==> src/rtl/mm_loader_if.sv <==
// -----------------------------------------------------------------------------
// mm_loader_if -- bus bundle between mm_loader and its surroundings.
//
// Groups the two source-memory read ports, the activation and weight FIFO write
// ports of the mm systolic wrapper, and the mm run/done handshake.
//
//   act_rd_addr  activation memory address (column k)
//   act_rd_data  combinational activation read, lane r = A[r][k]
//   w_rd_addr    weight memory address (column k)
//   w_rd_data    combinational weight read, lane r = W[r][k], LSB-aligned
//   act_din      activation FIFO data, one ACT_WIDTH lane per row
//   wr_en_act    activation FIFO write strobe (shared by all lanes)
//   act_full     per-lane activation FIFO full
//   w_din        weight FIFO data, one bit per column lane
//   wr_en_w      weight FIFO write strobe (shared by all lanes)
//   w_full       per-lane weight FIFO full
//   active       mm.active
//   mm_done      mm.done
//
// master: the loader side.  slave: memories, FIFOs and the mm wrapper.
// -----------------------------------------------------------------------------
interface mm_loader_if #(
  parameter int ACT_WIDTH = 16,
  parameter int N         = 2,
  parameter int K         = 2,
  parameter int MAX_PREC  = 8
);
  localparam int ADDR_W = $clog2(K) + 1;

  logic [ADDR_W-1:0]      act_rd_addr;
  logic [N*ACT_WIDTH-1:0] act_rd_data;
  logic [ADDR_W-1:0]      w_rd_addr;
  logic [N*MAX_PREC-1:0]  w_rd_data;
  logic [N*ACT_WIDTH-1:0] act_din;
  logic                   wr_en_act;
  logic [N-1:0]           act_full;
  logic [N-1:0]           w_din;
  logic                   wr_en_w;
  logic [N-1:0]           w_full;
  logic                   active;
  logic                   mm_done;

  modport master (
    output act_rd_addr, w_rd_addr, act_din, wr_en_act, w_din, wr_en_w, active,
    input  act_rd_data, w_rd_data, act_full, w_full, mm_done
  );

  modport slave (
    input  act_rd_addr, w_rd_addr, act_din, wr_en_act, w_din, wr_en_w, active,
    output act_rd_data, w_rd_data, act_full, w_full, mm_done
  );
endinterface

==> src/rtl/mm_loader.sv <==
// -----------------------------------------------------------------------------
// mm_loader -- host-side feeder for the mm systolic wrapper.
//
// On an accepted start it copies K activation columns from the activation
// memory into the per-row act FIFOs (one column per cycle), then serialises the
// K weight columns LSB-first into the per-column 1-bit weight FIFOs (K*prec
// writes), idles GAP_CYCLES cycles, drives mm.active for K*prec cycles and waits
// for a fresh rising edge of mm.done before pulsing finish.
//
// Ports:
//   clk        clock
//   rst        synchronous reset, active low
//   start      one-cycle request, honoured only in IDLE
//   precision  weight bit count 1..MAX_PREC, latched on an accepted start
//   busy       high whenever the loader is not IDLE
//   finish     one-cycle completion pulse
//   err        sticky error; cleared by reset or the next accepted start
//   bus        mm_loader_if.master (memory reads, FIFO writes, active/done)
//
// Optional feature (macro MM_LOADER_TIMEOUT_EN): a watchdog in WAIT_DONE. If
// TIMEOUT cycles pass without a mm_done rising edge, err is set, finish pulses
// and the loader returns to IDLE. Without the macro WAIT_DONE waits forever.
// -----------------------------------------------------------------------------
module mm_loader #(
  parameter int ACT_WIDTH  = 16,
  parameter int N          = 2,
  parameter int K          = 2,
  parameter int MAX_PREC   = 8,
  parameter int GAP_CYCLES = 2,
  parameter int TIMEOUT    = 1024
) (
  input  logic        clk,
  input  logic        rst,
  input  logic        start,
  input  logic [3:0]  precision,
  output logic        busy,
  output logic        finish,
  output logic        err,
  mm_loader_if.master bus
);

  localparam int ADDR_W   = $clog2(K) + 1;
  localparam int P_W      = (MAX_PREC > 1) ? $clog2(MAX_PREC) : 1;
  // One shared counter serves GAP, RUN and the watchdog; it is sized for the
  // largest of the three so both builds keep the same register layout.
  localparam int RUN_MAX  = K * MAX_PREC;
  localparam int CNT_MAX0 = (RUN_MAX > GAP_CYCLES) ? RUN_MAX : GAP_CYCLES;
  localparam int CNT_MAX  = (CNT_MAX0 > TIMEOUT) ? CNT_MAX0 : TIMEOUT;
  localparam int CNT_W    = $clog2(CNT_MAX + 1);

  localparam logic [ADDR_W-1:0] K_LAST   = ADDR_W'(K - 1);
  localparam logic [CNT_W-1:0]  GAP_LAST = CNT_W'((GAP_CYCLES > 0) ? GAP_CYCLES - 1 : 0);
`ifdef MM_LOADER_TIMEOUT_EN
  localparam logic [CNT_W-1:0]  WD_LAST  = CNT_W'(TIMEOUT - 1);
`endif

  typedef enum logic [2:0] {
    IDLE,
    LOAD_ACT,
    LOAD_W,
    GAP,
    RUN,
    WAIT_DONE
  } state_t;

  state_t            state_q, state_d;
  logic [ADDR_W-1:0] k_q, k_d;       // column index, shared by both load phases
  logic [P_W-1:0]    p_q, p_d;       // weight bit index inside a column
  logic [CNT_W-1:0]  cnt_q, cnt_d;   // GAP / RUN / watchdog cycle counter
  logic [3:0]        prec_q, prec_d;
  logic              err_q, err_d;
  logic              done_prev_q;

  logic              prec_ok;
  logic              done_rise;
  logic [P_W-1:0]    p_last;
  logic [CNT_W-1:0]  run_last;
  logic              wr_en_act_c;
  logic              wr_en_w_c;
  logic              active_c;
  logic              finish_c;
  logic [MAX_PREC-1:0] w_lane [N];

  // ---------------------------------------------------------------------------
  // Derived conditions
  // ---------------------------------------------------------------------------
  assign prec_ok   = (precision != 4'd0) && (int'(precision) <= MAX_PREC);
  // Only a 0->1 transition seen while waiting counts; a level that was already
  // high when WAIT_DONE was entered has done_prev_q set and is ignored.
  assign done_rise = bus.mm_done & ~done_prev_q;
  assign p_last    = P_W'(prec_q - 4'd1);
  assign run_last  = CNT_W'(K) * CNT_W'(prec_q) - CNT_W'(1);

  // ---------------------------------------------------------------------------
  // Datapath: addresses follow k, activations pass straight through, and each
  // weight lane contributes bit p of its current column.
  // ---------------------------------------------------------------------------
  assign bus.act_rd_addr = k_q;
  assign bus.w_rd_addr   = k_q;
  assign bus.act_din     = bus.act_rd_data;

  always_comb begin
    for (int r = 0; r < N; r++) begin
      w_lane[r]    = bus.w_rd_data[r*MAX_PREC +: MAX_PREC];
      bus.w_din[r] = w_lane[r][p_q];
    end
  end

  // ---------------------------------------------------------------------------
  // FSM next-state and outputs
  // ---------------------------------------------------------------------------
  always_comb begin
    // NOTE: every signal written here gets a default first, so no path can
    // leave one unassigned and infer a latch.
    state_d     = state_q;
    k_d         = k_q;
    p_d         = p_q;
    cnt_d       = cnt_q;
    prec_d      = prec_q;
    err_d       = err_q;
    wr_en_act_c = 1'b0;
    wr_en_w_c   = 1'b0;
    active_c    = 1'b0;
    finish_c    = 1'b0;

    unique case (state_q)
      IDLE: begin
        if (start) begin
          if (prec_ok) begin
            prec_d  = precision;
            err_d   = 1'b0;
            k_d     = '0;
            p_d     = '0;
            cnt_d   = '0;
            state_d = LOAD_ACT;
          end else begin
            err_d = 1'b1;
          end
        end
      end

      LOAD_ACT: begin
        // A full flag on any lane stalls the shared strobe and holds k.
        if (!(|bus.act_full)) begin
          wr_en_act_c = 1'b1;
          if (k_q == K_LAST) begin
            k_d     = '0;
            state_d = LOAD_W;
          end else begin
            k_d = k_q + 1'b1;
          end
        end
      end

      LOAD_W: begin
        // p is the inner loop (bits LSB-first), k the outer loop (columns).
        if (!(|bus.w_full)) begin
          wr_en_w_c = 1'b1;
          if (p_q == p_last) begin
            p_d = '0;
            if (k_q == K_LAST) begin
              k_d     = '0;
              cnt_d   = '0;
              state_d = (GAP_CYCLES > 0) ? GAP : RUN;
            end else begin
              k_d = k_q + 1'b1;
            end
          end else begin
            p_d = p_q + 1'b1;
          end
        end
      end

      GAP: begin
        if (cnt_q == GAP_LAST) begin
          cnt_d   = '0;
          state_d = RUN;
        end else begin
          cnt_d = cnt_q + 1'b1;
        end
      end

      RUN: begin
        active_c = 1'b1;
        if (cnt_q == run_last) begin
          cnt_d   = '0;
          state_d = WAIT_DONE;
        end else begin
          cnt_d = cnt_q + 1'b1;
        end
      end

      WAIT_DONE: begin
        if (done_rise) begin
          finish_c = 1'b1;
          cnt_d    = '0;
          state_d  = IDLE;
        end
`ifdef MM_LOADER_TIMEOUT_EN
        else if (cnt_q == WD_LAST) begin
          finish_c = 1'b1;
          err_d    = 1'b1;
          cnt_d    = '0;
          state_d  = IDLE;
        end else begin
          cnt_d = cnt_q + 1'b1;
        end
`endif
      end

      default: begin
        state_d = IDLE;
      end
    endcase
  end

  // ---------------------------------------------------------------------------
  // State register
  // ---------------------------------------------------------------------------
  always_ff @(posedge clk) begin
    // NOTE: sequential state uses non-blocking assignments so every register
    // samples the pre-edge values regardless of statement order.
    if (!rst) begin
      state_q     <= IDLE;
      k_q         <= '0;
      p_q         <= '0;
      cnt_q       <= '0;
      prec_q      <= '0;
      err_q       <= 1'b0;
      done_prev_q <= 1'b0;
    end else begin
      state_q     <= state_d;
      k_q         <= k_d;
      p_q         <= p_d;
      cnt_q       <= cnt_d;
      prec_q      <= prec_d;
      err_q       <= err_d;
      done_prev_q <= bus.mm_done;
    end
  end

  // ---------------------------------------------------------------------------
  // Outputs
  // ---------------------------------------------------------------------------
  assign bus.wr_en_act = wr_en_act_c;
  assign bus.wr_en_w   = wr_en_w_c;
  assign bus.active    = active_c;
  assign finish        = finish_c;
  assign busy          = (state_q != IDLE);
  assign err           = err_q;

endmodule

==> src/flat_wrapper.sv <==
// flat-port wrapper written by rule: the top's interface ports become plain ports
module mm_loader_flat 
#(
  parameter int ACT_WIDTH  = 16,
  parameter int N          = 2,
  parameter int K          = 2,
  parameter int MAX_PREC   = 8,
  parameter int GAP_CYCLES = 2,
  parameter int TIMEOUT    = 1024
)
  (clk, rst, start, precision, busy, finish, err, bus_act_rd_addr, bus_w_rd_addr, bus_act_din, bus_wr_en_act, bus_w_din, bus_wr_en_w, bus_active, bus_act_rd_data, bus_w_rd_data, bus_act_full, bus_w_full, bus_mm_done);
  mm_loader_if #(.ACT_WIDTH(ACT_WIDTH), .N(N), .K(K), .MAX_PREC(MAX_PREC)) bus_i ();
  input  logic clk;
  input  logic rst;
  input  logic start;
  input  logic [3:0] precision;
  output logic busy;
  output logic finish;
  output logic err;
  output wire logic [$bits(bus_i.act_rd_addr)-1:0] bus_act_rd_addr;
  output wire logic [$bits(bus_i.w_rd_addr)-1:0] bus_w_rd_addr;
  output wire logic [$bits(bus_i.act_din)-1:0] bus_act_din;
  output wire logic [$bits(bus_i.wr_en_act)-1:0] bus_wr_en_act;
  output wire logic [$bits(bus_i.w_din)-1:0] bus_w_din;
  output wire logic [$bits(bus_i.wr_en_w)-1:0] bus_wr_en_w;
  output wire logic [$bits(bus_i.active)-1:0] bus_active;
  input wire logic [$bits(bus_i.act_rd_data)-1:0] bus_act_rd_data;
  input wire logic [$bits(bus_i.w_rd_data)-1:0] bus_w_rd_data;
  input wire logic [$bits(bus_i.act_full)-1:0] bus_act_full;
  input wire logic [$bits(bus_i.w_full)-1:0] bus_w_full;
  input wire logic [$bits(bus_i.mm_done)-1:0] bus_mm_done;
  assign bus_act_rd_addr = bus_i.act_rd_addr;
  assign bus_w_rd_addr = bus_i.w_rd_addr;
  assign bus_act_din = bus_i.act_din;
  assign bus_wr_en_act = bus_i.wr_en_act;
  assign bus_w_din = bus_i.w_din;
  assign bus_wr_en_w = bus_i.wr_en_w;
  assign bus_active = bus_i.active;
  assign bus_i.act_rd_data = bus_act_rd_data;
  assign bus_i.w_rd_data = bus_w_rd_data;
  assign bus_i.act_full = bus_act_full;
  assign bus_i.w_full = bus_w_full;
  assign bus_i.mm_done = bus_mm_done;
  mm_loader #(.ACT_WIDTH(ACT_WIDTH), .N(N), .K(K), .MAX_PREC(MAX_PREC), .GAP_CYCLES(GAP_CYCLES), .TIMEOUT(TIMEOUT)) u_core (.clk(clk), .rst(rst), .start(start), .precision(precision), .busy(busy), .finish(finish), .err(err), .bus(bus_i));
endmodule
==> config.mk <==
export PLATFORM = ihp-sg13g2
export DESIGN_NAME = mm_loader_flat
export DESIGN_NICKNAME = d
export VERILOG_FILES = /design/src/rtl/mm_loader_if.sv /design/src/rtl/mm_loader.sv /design/src/flat_wrapper.sv
export SDC_FILE = /design/constraint.sdc
export NUM_CORES = 1
export LEC_CHECK = 0
export ABC_CLOCK_PERIOD_IN_PS = 1500
export BUFFER_PORTS_ARGS = -buffer_cell sg13g2_buf_2
export CAP_MARGIN = 20
export CORE_ASPECT_RATIO = 1.4
export CORE_MARGIN = 24
export CORE_UTILIZATION = 30
export DETAILED_ROUTE_END_ITERATION = 7
export GPL_TIMING_DRIVEN = 1
export PLACE_DENSITY_LB_ADDON = 0.05
export SYNTH_ARGS = -nofsm -noshare
export SYNTH_HDL_FRONTEND = slang
export SYNTH_SLANG_ARGS = --single-unit
==> constraint.sdc <==
create_clock -name clk -period 1.5 [get_ports clk]
set_input_delay 0.15 -clock clk [delete_from_list [all_inputs] [get_ports clk]]
set_output_delay 0.15 -clock clk [all_outputs]
set_load 0.01 [all_outputs]
# After elaboration in Yosys (flattened, before gate mapping)
# Cells that the tools add are included.
[word_totals]
reg_bits = 25
in_bits = 60
wordCells = 94
[classes]
addsub = 5
n_lt_le_gt_ge = 2
n_eq_ne = 19
muxes = 44
bitwise = 2
reduce_logical = 15
[ops]
columns = ["op", "n"]
rows = [
  ["$mux 11", 8],
  ["$pmux 11 s5", 1],
  ["$mux 3", 14],
  ["$pmux 3 s6", 1],
  ["$ne 2x1->1 const B", 7],
  ["$mux 2", 6],
  ["$add 11x1->11 const B", 1],
  ["$eq 11x1->1 const B", 1],
  ["$eq 11x11->1", 1],
  ["$mux 1", 10],
  ["$reduce_and 10->1", 1],
  ["$reduce_and 7->1", 1],
  ["$bmux 1 s3", 2],
  ["$eq 3x2->1 const B", 2],
  ["$eq 3x3->1 const B", 2],
  ["$ne 2x2->1 const B", 3],
  ["$pmux 2 s3", 1],
  ["$pmux 3 s2", 1],
  ["$reduce_and 6->1", 1],
  ["$reduce_bool 3->1", 2],
  ["$sub 5x1->6 const B", 1],
  ["$reduce_bool 5->1", 1],
  ["$le 4x4->1 const B", 1],
  ["$lt 3x4->1 const B", 1],
  ["other kinds (16)", 17],
]

# Logic depth before layout (Yosys ltp)
# Gate-level depths: netlist (run 1).
[logic_depth]
word_depth = 5
depth_mapped = 9
depth_no_buf = 7

# Worst setup path after synthesis (run 1)
# Ideal clock, no wire load.
[synth_timing]
path_type = "reg-to-reg"
startpoint = "reg u_core.prec_q[0]"
endpoint = "reg u_core.state_q[1]"
setup_time_ns = 0.125
arrival_ns = 1.271
t_required_ns = 1.375
setup_slack_ns = 0.104
stages_incl_launch_ff = 8
period_less_slack_ns = 1.396
path_cell_list = "dfrbpq_1 > buf_8 > nor4_1 > mux2_1 > or3_1 > a221oi_1 > mux2_1 > a21oi_2"
[synth_via]
elab_chain_len = 4
elab_cells_between_ends = 7
classes_between = "2 x add/sub; 4 x eq/ne; 1 x reduce/logical"
[synth_rtl]
columns = ["element", "line_no", "source"]
rows = [
  ["from (decl)", "mm_loader.sv:70", "logic [3:0] prec_q, prec_d;"],
  ["from (signal assigned)", "mm_loader.sv:236", "prec_q <= prec_d;"],
  ["$sub 5x1->6 or $sub 3x1->3 (tied branches)", "mm_loader.sv:92, mm_loader.sv:91", ""],
  ["$eq 11x11->1 or $eq 3x3->1 (tied branches)", "mm_loader.sv:185, mm_loader.sv:159", ""],
  ["$ne 2x1->1 (no source line)", "--", ""],
  ["$reduce_and 10->1 (no source line) *", "--", ""],
  ["to (signal assigned)", "mm_loader.sv:232", "state_q <= state_d;"],
  ["to (decl)", "mm_loader.sv:66", "state_t state_q, state_d;"],
]
# Every way passes the cells marked *; elsewhere a longest branch is shown, timed or not.
# A chain may end at the register's enable or synchronous reset.

# Worst setup path after layout (run 1)
# Ends and elaborated chain as after synthesis.

==> reports/metrics.yaml, run 1 <==
outcome:
  run_status: "finished clean"
critical_path:
  end_kind: "flip-flop"
  critPathKind: "flip-flop to flip-flop"
  crit_arrival_ns: 1.51
  path_max_fanout: 6
  crit_path_start_kind: "flip-flop"
  worst_ep_required_time_ns: 1.58
placed_design:
  port_buffers: 39
  dp_cells: 294
  hpwl_um: 6460
  routabilityCongestion: 0.549
  post_dp_cell_area_um2: 3840
  dp_slack_ns: 0.0182
timing:
  holdWs_ns: 0.105
  fin_skew_ns: 0.00256
  period_needed_ns: 1.43
  maxSlewViolCount: 0
  slew_headroom_pct: 87.7
  setup_violations: 0
  fin_crit_sh_pct: 95.5
  setup_ws_ns: 0.0671
  rsz0062_at_grt: "false"
  fin_setup_tns_ns: 0
  worstMarginPinSlew_ns: 0.308
  fmax_mhz: 698
  hold_violations: 0
  drv_fanout: 0
die:
  rows: 33
  die_y_um: 176
  start_util_pct: 30.8
  die_area_um2: 24500
  core_area_um2: 11400
  die_w_um: 139
  nWellTaps: 0
  pin_count: 104
clocking:
  clockBufferDepth: 2
  clock_latency_ns: 0.20
  cts-root-buf: "buf_4"
  numCtsBuffers: 5
  cts_tree: "done"
  h-tree-depth: 2
  clock_sinks: 25
  clkSlewWorstSetupHoldPaths_ns: 0.05
  hold_buffers: 0
final_layout:
  diodes: 0
  fin_nets: 364
  drive_gt1_share_pct: 18.4
  final_util_pct: 34.9
  syn2layout_area_growth_pct: 13.3
  nFillCells: 809
  final_cells: 305
  final_area_um2: 3970
power:
  powerDensity_nw_per_um2: 510
  peakVddDrop_uv: 2090
  power_mw: 2.02
  p_leak_nw: 464
routing:
  wirelength_um: 7760
  antenna_left: 0
  viasPerCell: 5.76
  num_vias: 1757
  drtPass1Iterations: 4
  drt_first_iter_violations: 75
  wl_per_cell_um: 25.4
  drcViolationCount: 0
grt:
  grt_overflow_total: 0
  track_usage_pct: 4.44
  grt_max_degree: 9
  grt_pass1_wl_um: 12100
  grt_pass1_vias: 1833
  antenna_found_initial: 0
synth:
  syn_area_per_cell_um2: 13.8
  ys_ff_latch: 25
  yosysSeqAreaShare_pct: 35.0
  yosysMostFrequentCell: "buf_1"
  yosysTopAreaCell: "dfrbpq_1"
  synth_area_leaders: "dfrbpq_1 (35%), buf_1 (7.7%), a21oi_1 (5.4%)"
  synthCells: 254
  yosysUniqueCellTypes: 33
  netlist.area_leader.share_pct: 35.0
  yosys-top-cells-count: "buf_1 (37), dfrbpq_1 (25), nor2_1 (22)"
  synth.cell_area_um2: 3500
  yosys_warnings: 1
  ys.flop_type: "dfrbpq_1"
job:
  maxCapViolCount: 0
hold_path:
  hold_class: "input port to flip-flop"
state kept, by name (all words and copies together) (netlist names):
signal,count
u_core.done_prev_q,1
u_core.prec_q,4
u_core.p_q,3
u_core.cnt_q,11
u_core.bus.act_rd_addr,2
u_core.state_q,3
u_core.err,1
worst paths after layout:
path / end / cells past startpoint / startpoint / slack, ns
worst max-delay path: u_core.state_q[1] / 7 / u_core.prec_q[0] / 0.07
worst min register to register: u_core.bus.act_rd_addr[1] / 2 / u_core.bus.act_rd_addr[1] / 0.30
worst min-delay path: u_core.done_prev_q / 2 / bus_mm_done / 0.11
worst max register to register: u_core.state_q[1] / 7 / u_core.prec_q[0] / 0.07
per-layer routing:
| layer | up-vias | track usage, % | part of all wire [%] | wire length [µm] |
|---|---|---|---|---|
| Metal1 | 935 | - | - | - |
| Metal2 | 802 | 11.5 | 56 | 4360 |
| Metal4 | 0 | 0.151 | 0.77 | 60 |
| Metal3 | 20 | 6.69 | 43 | 3340 |
| Metal5 | - | 0 | 0 | 0 |
repair_timing:
action / in CTS / in global routing
resized for setup: 0 / 7
setup endpoints to repair: 0 / 17
setup buffers: 0 / 3
placed cells by master, fill, tap and decap left out, types with 2 or more instances in the layout:
cell type  netlist  layout
a22oi_1          4       4
nand2_1         20      20
nand3_1          4       4
o21ai_1         17      17
nand3b_1         5       5
xnor2_1          6       6
buf_4            1       5
and2_1          11      11
mux2_1          10      10
inv_1            9      12
nor4_1           3       3
a21o_1           7       6
nand2b_1         4       4
mux4_1           4       4
a21oi_1         21      21
dfrbpq_2         0       3
buf_1           37      19
tiehi            1      25
nor2_1          22      22
a221oi_1         2       2
or3_1            2       2
dfrbpq_1        25      22
or2_1            2       2
nor3_1          11      10
nor2b_1         12      11
and3_1           4       4
buf_2            3      42
area by class of cell:
| type | instances | area (µm²) | share of cell area (%) |
|---|---|---|---|
| repair buffers | 61 | 519 | 13.1 |
| multi-input cells | 177 | 1900 | 47.9 |
| inverters | 9 | 49.0 | 1.23 |
| flip-flops and latches | 25 | 1230 | 31.0 |
| clock inverters | 3 | 16.3 | 0.411 |
| tie cells | 25 | 181 | 4.57 |
| clock buffers | 5 | 72.6 | 1.83 |
cell families (layout without fill, tap and decap cells):
group                     after synthesis  count (layout)  synth area share, %
muxes                                  15              15                 10.1
buffers and inverters                  51              78                 10.9
AOI/OAI and AO/OA                      52              52                 14.9
other                                   1              25                0.207
xor gates and xnor gates                7               7                 2.90
DFF                                    25              25                 35.0
and+or+nand+nor                       103             103                 26.0
power by group:
group	switching (mW)	total, mW	internal (mW)
Sequential	0.0507	1.03	0.984
Combinational	0.381	0.704	0.323
Clock	0.155	0.285	0.130
critical path, stage by stage, from the launching register on:
cell and delay [ns]:
dfrbpq_2 0.21, nor4_1 0.25, mux2_1 0.23, or3_1 0.13
a221oi_1 0.14, buf_2 0.12, mux2_1 0.17, a21oi_2 0.06
No activity file was read; power rests on OpenSTA's default activity.
==> inputs of run 2 (changes only) <==
--- a/config.mk
+++ b/config.mk
@@ -10,7 +10,7 @@
 export CAP_MARGIN = 20
 export CORE_ASPECT_RATIO = 1.4
 export CORE_MARGIN = 24
-export CORE_UTILIZATION = 30
+export CORE_UTILIZATION = 25
 export DETAILED_ROUTE_END_ITERATION = 7
 export GPL_TIMING_DRIVEN = 1
 export PLACE_DENSITY_LB_ADDON = 0.05
==> run 2 against run 1 <==
Against the previous run: clock skew up 0.0018 ns; register-to-register slack is essentially flat; fmax rose by 0.50%; clock power increased by 7%; critical path depth rose by 1; via count is 1.9% higher; sequential share of layout area fell by 0.65 points; setup slack improved by 0.0072 ns; highest routed layer unchanged.
==> reports/metrics.yaml, run 2 (synthesis results as in run 1) <==
routing:
  num_vias: 1790
  wirelength_um: 8340
  drt_first_iter_violations: 54
  drcViolationCount: 0
  drtPass1Iterations: 4
  wl_per_cell_um: 26.5
  viasPerCell: 5.68
  antenna_left: 0
critical_path:
  cpPeakStageDelay_ns: 0.22
  worst_ep_required_time_ns: 1.58
  path_delay_family: "simple AND/OR/NAND/NOR gates"
  cp_cell_sequence: "or2_2 > xnor2_1 > nand4_1 > or3_1 > a221oi_1 > buf_2 > mux2_1 > a21oi_2"
  critPathSlowestCell: "dfrbpq_2"
  critPathKind: "flip-flop to flip-flop"
  r2r-end: "u_core.state_q[1]"
  crit_arrival_ns: 1.50
  rrSetupSlack_ns: 0.07
  r2r_start: "u_core.prec_q[1]"
  crit_path_start_kind: "flip-flop"
  end_kind: "flip-flop"
  critPathBufInv: 1
  ff2ff_path_depth: 8
  path_max_fanout: 7
hold_path:
  min_from: "bus_mm_done"
  hold_class: "input port to flip-flop"
  hold_end: "u_core.done_prev_q"
  hold_depth: 2
clocking:
  clock_latency_ns: 0.20
  h-tree-depth: 2
  clkSlewWorstSetupHoldPaths_ns: 0.05
  cts_tree: "done"
  numCtsBuffers: 5
  cts-root-buf: "buf_4"
  hold_buffers: 0
  clockBufferDepth: 2
  clock_sinks: 25
final_layout:
  mostFrequentLayoutCells: "buf_2 (42), buf_1 (28), tiehi (25), nor2_1 (21), a21oi_1 (21)"
  syn2layout_area_growth_pct: 16.3
  final_area_um2: 4070
  largest_reg_flops: 11
  drive_gt1_share_pct: 19.7
  final_cells: 315
  diodes: 0
  final_common_cell: "buf_2"
  top_regs: "u_core.cnt_q: 11 flops, u_core.prec_q: 4 flops"
  final_util_pct: 30.0
  largest_register: "u_core.cnt_q"
  nFillCells: 949
  fin_nets: 374
timing:
  fmax_mhz: 701
  setup_ws_ns: 0.0742
  drv_fanout: 0
  fin_crit_sh_pct: 95.1
  fin_skew_ns: 0.00439
  period_needed_ns: 1.43
  holdWs_ns: 0.106
  rsz0062_at_grt: "true"
  fin_setup_tns_ns: 0
  slew_headroom_pct: 90.2
  maxSlewViolCount: 0
  setup_violations: 0
  worstMarginPinSlew_ns: 0.245
  hold_violations: 0
die:
  die_y_um: 188
  core_area_um2: 13600
  die_area_um2: 27800
  pin_count: 104
  nWellTaps: 0
  rows: 36
  die_w_um: 148
  start_util_pct: 25.8
power:
  power_mw: 2.09
  p_leak_nw: 604
  p_seq_share_pct: 49.5
  peakVddDrop_uv: 2950
  intPower_mw: 1.47
  power.share.clock_pct: 14.5
  p_sw_uw: 618
  p_comb_share_pct: 36.0
  powerDensity_nw_per_um2: 513
  swShare_pct: 29.5
grt:
  track_usage_pct: 4.22
  grt_max_degree: 9
  antenna_found_initial: 0
  grt_overflow_total: 0
  grt_pass1_vias: 1944
  grt_pass1_wl_um: 13100
job:
  maxCapViolCount: 0
placed_design:
  post_dp_cell_area_um2: 3860
  dp_cells: 297
  dp_slack_ns: -0.0206
  hpwl_um: 6940
  port_buffers: 39
  routabilityCongestion: 0.559
outcome:
  run_status: "finished clean"
[run 2: power groups by stage]
stage	Clock [mW]	Sequential, mW	Combinational (mW)
after CTS	0.317	1.03	0.713
after global placement	0	1.05	0.704
final	0.304	1.04	0.752
after global routing	0.345	1.04	0.853
after detailed placement	0	1.05	0.696
after floorplan	0	1.03	0.531
[run 2: worst max path at each step]
stage                     startpoint           endpoint  slack [ns]  cells after the start
finish              u_core.prec_q[1]  u_core.state_q[1]        0.07                      8
global route        u_core.prec_q[1]  u_core.state_q[1]       -0.01                      8
CTS                 u_core.prec_q[1]  u_core.state_q[1]        0.02                      8
detailed placement  u_core.prec_q[1]  u_core.state_q[1]       -0.02                      6
global placement    u_core.prec_q[1]  u_core.state_q[1]        0.02                      7
floorplan           u_core.prec_q[0]  u_core.state_q[1]        0.10                      7
[run 2: area by class of cell]
cell class | instances | area (µm²) | share of cell area, %
clock buffer | 5 | 72.6 | 1.78
clock inverter | 3 | 16.3 | 0.401
inverter | 9 | 49.0 | 1.20
multi-input combinational | 177 | 1920 | 47.1
sequential | 25 | 1240 | 30.3
tie | 25 | 181 | 4.45
timing repair buffer | 71 | 599 | 14.7
[run 2: timing repair]
action	in CTS	in global routing
setup buffers	1	9
cloned	0	0
pin swaps	1	5
resized for setup	1	12
endpoints found under the setup margin	2	14
[run 2: layer usage]
layer	track usage (%)	routed length [µm]
Metal3	6.41	3510
Metal4	0.436	180
Metal2	10.5	4660
Metal5	0	0
==> inputs of run 3 (changes only) <==
--- a/config.mk
+++ b/config.mk
@@ -5,7 +5,7 @@
 export SDC_FILE = /design/constraint.sdc
 export NUM_CORES = 1
 export LEC_CHECK = 0
-export ABC_CLOCK_PERIOD_IN_PS = 1500
+export ABC_CLOCK_PERIOD_IN_PS = 1200
 export BUFFER_PORTS_ARGS = -buffer_cell sg13g2_buf_2
 export CAP_MARGIN = 20
 export CORE_ASPECT_RATIO = 1.4
@@ -13,6 +13,7 @@
 export CORE_UTILIZATION = 25
 export DETAILED_ROUTE_END_ITERATION = 7
 export GPL_TIMING_DRIVEN = 1
+export MAX_ROUTING_LAYER = Metal4
 export PLACE_DENSITY_LB_ADDON = 0.05
 export SYNTH_ARGS = -nofsm -noshare
 export SYNTH_HDL_FRONTEND = slang
==> constraint.sdc (replaced) <==
create_clock -name clk -period 1.2 [get_ports clk]
set_input_delay 0.12 -clock clk [delete_from_list [all_inputs] [get_ports clk]]
set_output_delay 0.12 -clock clk [all_outputs]
set_load 0.01 [all_outputs]
==> run 3 against run 2 <==
Against the previous run: the flow now finishes with violations (negative setup slack); total power grew 39%; count of clock-buffer cells in the layout is the same; critical path depth shrank 1; combinational power grew 66%; clock skew shrank 0.0015 ns; largest cell class unchanged.
==> reports/metrics.yaml, run 3 (synthesis results as in run 1) <==
critical_path:
  r2r_start: "u_core.prec_q[0]"
  path_max_fanout: 5
  critPathKind: "flip-flop to flip-flop"
  worst_ep_required_time_ns: 1.27
  r2r-end: "u_core.state_q[1]"
  path_delay_family: "multiplexers"
  cpPeakStageDelay_ns: 0.21
  cp_common_cell: "mux2_1"
  cp_cell_sequence: "nor4_2 > mux2_1 > or3_1 > a221oi_1 > buf_2 > mux2_1 > a21oi_2"
  end_kind: "flip-flop"
  rrSetupSlack_ns: -0.19
  crit_arrival_ns: 1.46
  ff2ff_path_depth: 7
  critPathBufInv: 1
  crit_path_start_kind: "flip-flop"
  critPathSlowestCell: "dfrbpq_2"
timing:
  fin_crit_sh_pct: 115
  hold_violations: 0
  fin_setup_tns_ns: -1.91
  setup_ws_ns: -0.185
  fin_skew_ns: 0.00292
  maxSlewViolCount: 0
  setup_violations: 18
  fmax_mhz: 722
  worstMarginPinSlew_ns: 0.239
  slew_headroom_pct: 90.5
  rsz0062_at_grt: "true"
  period_needed_ns: 1.39
  drv_fanout: 0
die:
  rows: 36
  die_y_um: 188
  core_area_um2: 13600
  pin_count: 104
  die_area_um2: 27800
  start_util_pct: 25.8
  nWellTaps: 0
  die_w_um: 148
placed_design:
  port_buffers: 39
  dp_slack_ns: -0.214
  dp_cells: 357
  routabilityCongestion: 0.682
  hpwl_um: 6950
  post_dp_cell_area_um2: 4330
grt:
  track_usage_pct: 5.74
  grt_overflow_total: 0
  grt_max_degree: 9
  grt_pass1_wl_um: 13000
  grt_pass1_vias: 2053
  antenna_found_initial: 0
routing:
  drt_first_iter_violations: 73
  wirelength_um: 8340
  num_vias: 1938
  antenna_left: 0
  drcViolationCount: 0
  metal3_length_um: 3480
  drtPass1Iterations: 4
  wl_metal4_um: 53
  route.layer.metal2.wl_um: 4810
  viasPerCell: 5.18
  wl_per_cell_um: 22.3
outcome:
  violations: "negative setup slack"
  run_status: "finished, violations left"
clocking:
  cts-root-buf: "buf_4"
  clock_latency_ns: 0.20
  hold_buffers: 0
  h-tree-depth: 2
  clockBufferDepth: 2
  clkSlewWorstSetupHoldPaths_ns: 0.05
  numCtsBuffers: 5
  clock_sinks: 25
  cts_tree: "done"
final_layout:
  largest_reg_flops: 11
  top_regs: "u_core.cnt_q: 11 flops, u_core.prec_q: 4 flops"
  mostFrequentLayoutCells: "buf_1 (80), buf_2 (46), tiehi (25), nand2_1 (20), dfrbpq_1 (20)"
  final_area_um2: 4610
  diodes: 0
  largest_register: "u_core.cnt_q"
  final_util_pct: 34.0
  syn2layout_area_growth_pct: 31.7
  fin_nets: 433
  final_cells: 374
  final_common_cell: "buf_1"
  drive_gt1_share_pct: 22.7
hold_path:
  hold_depth: 2
  hold_class: "input port to flip-flop"
  min_from: "bus_mm_done"
  hold_end: "u_core.done_prev_q"
job:
  maxCapViolCount: 0
power:
  peakVddDrop_uv: 4850
  powerDensity_nw_per_um2: 630
  p_leak_nw: 568
[run 3: layout make-up]
cell class	instances	area, µm²
timing repair buffer	130	1070
clock inverter	3	16.3
sequential	25	1230
multi-input combinational	177	2000
inverter	9	49.0
clock buffer	5	72.6
tie	25	181
fill	963	8970
[run 3: worst max-delay path by stage]
stage	slack [ns]	from	cells after the start	to
3_5_place_dp	-0.21	u_core.prec_q[1]	8	u_core.cnt_q[8]
2_1_floorplan	-0.13	u_core.prec_q[0]	8	u_core.state_q[1]
5_1_grt	-0.29	u_core.prec_q[1]	8	u_core.state_q[1]
3_3_place_gp	-0.23	u_core.prec_q[2]	8	u_core.cnt_q[10]
6_report	-0.19	u_core.prec_q[0]	7	u_core.state_q[1]
4_1_cts	-0.21	u_core.prec_q[1]	8	u_core.state_q[1]
[run 3: power by group]
group	internal, mW	switching [mW]
logic	0.643	0.611
registers	1.23	0.0510
clock network	0.162	0.203
[run 3: layer usage]
metal   part of all wire, %  up-vias  global-route usage [%]
Metal1                    -     1076                       -
Metal2                   58      840                    10.5
Metal3                   42       22                    6.45
Metal4                 0.64        0                  0.0969
Metal5                    0        -                       -
[run 3: through the flow]
step / hold slack, ns / power, mW
after floorplan: 0.207 / 1.96
after global placement: 0.240 / 2.41
after detailed placement: 0.240 / 2.39
after CTS: 0.0600 / 2.87
after global routing: 0.0541 / 3.13
final: 0.0734 / 2.91
[run 3: worst register-to-register path, delay by kind of cell (launching register included)]
family                 cells  stage delay [ns]
buffers and inverters      1             0.12
AOI/OAI and AO/OA          2             0.20
and+or+nand+nor            2             0.36
DFF                        1             0.21
muxes                      2             0.38
[run 3: what timing repair did]
| item | CTS | global route |
|---|---|---|
| gates resized for setup | 17 | 14 |
| pin swaps | 17 | 6 |
| setup buffers | 2 | 7 |
| gates cloned | 0 | 0 |
| endpoints found under the setup margin | 22 | 25 |
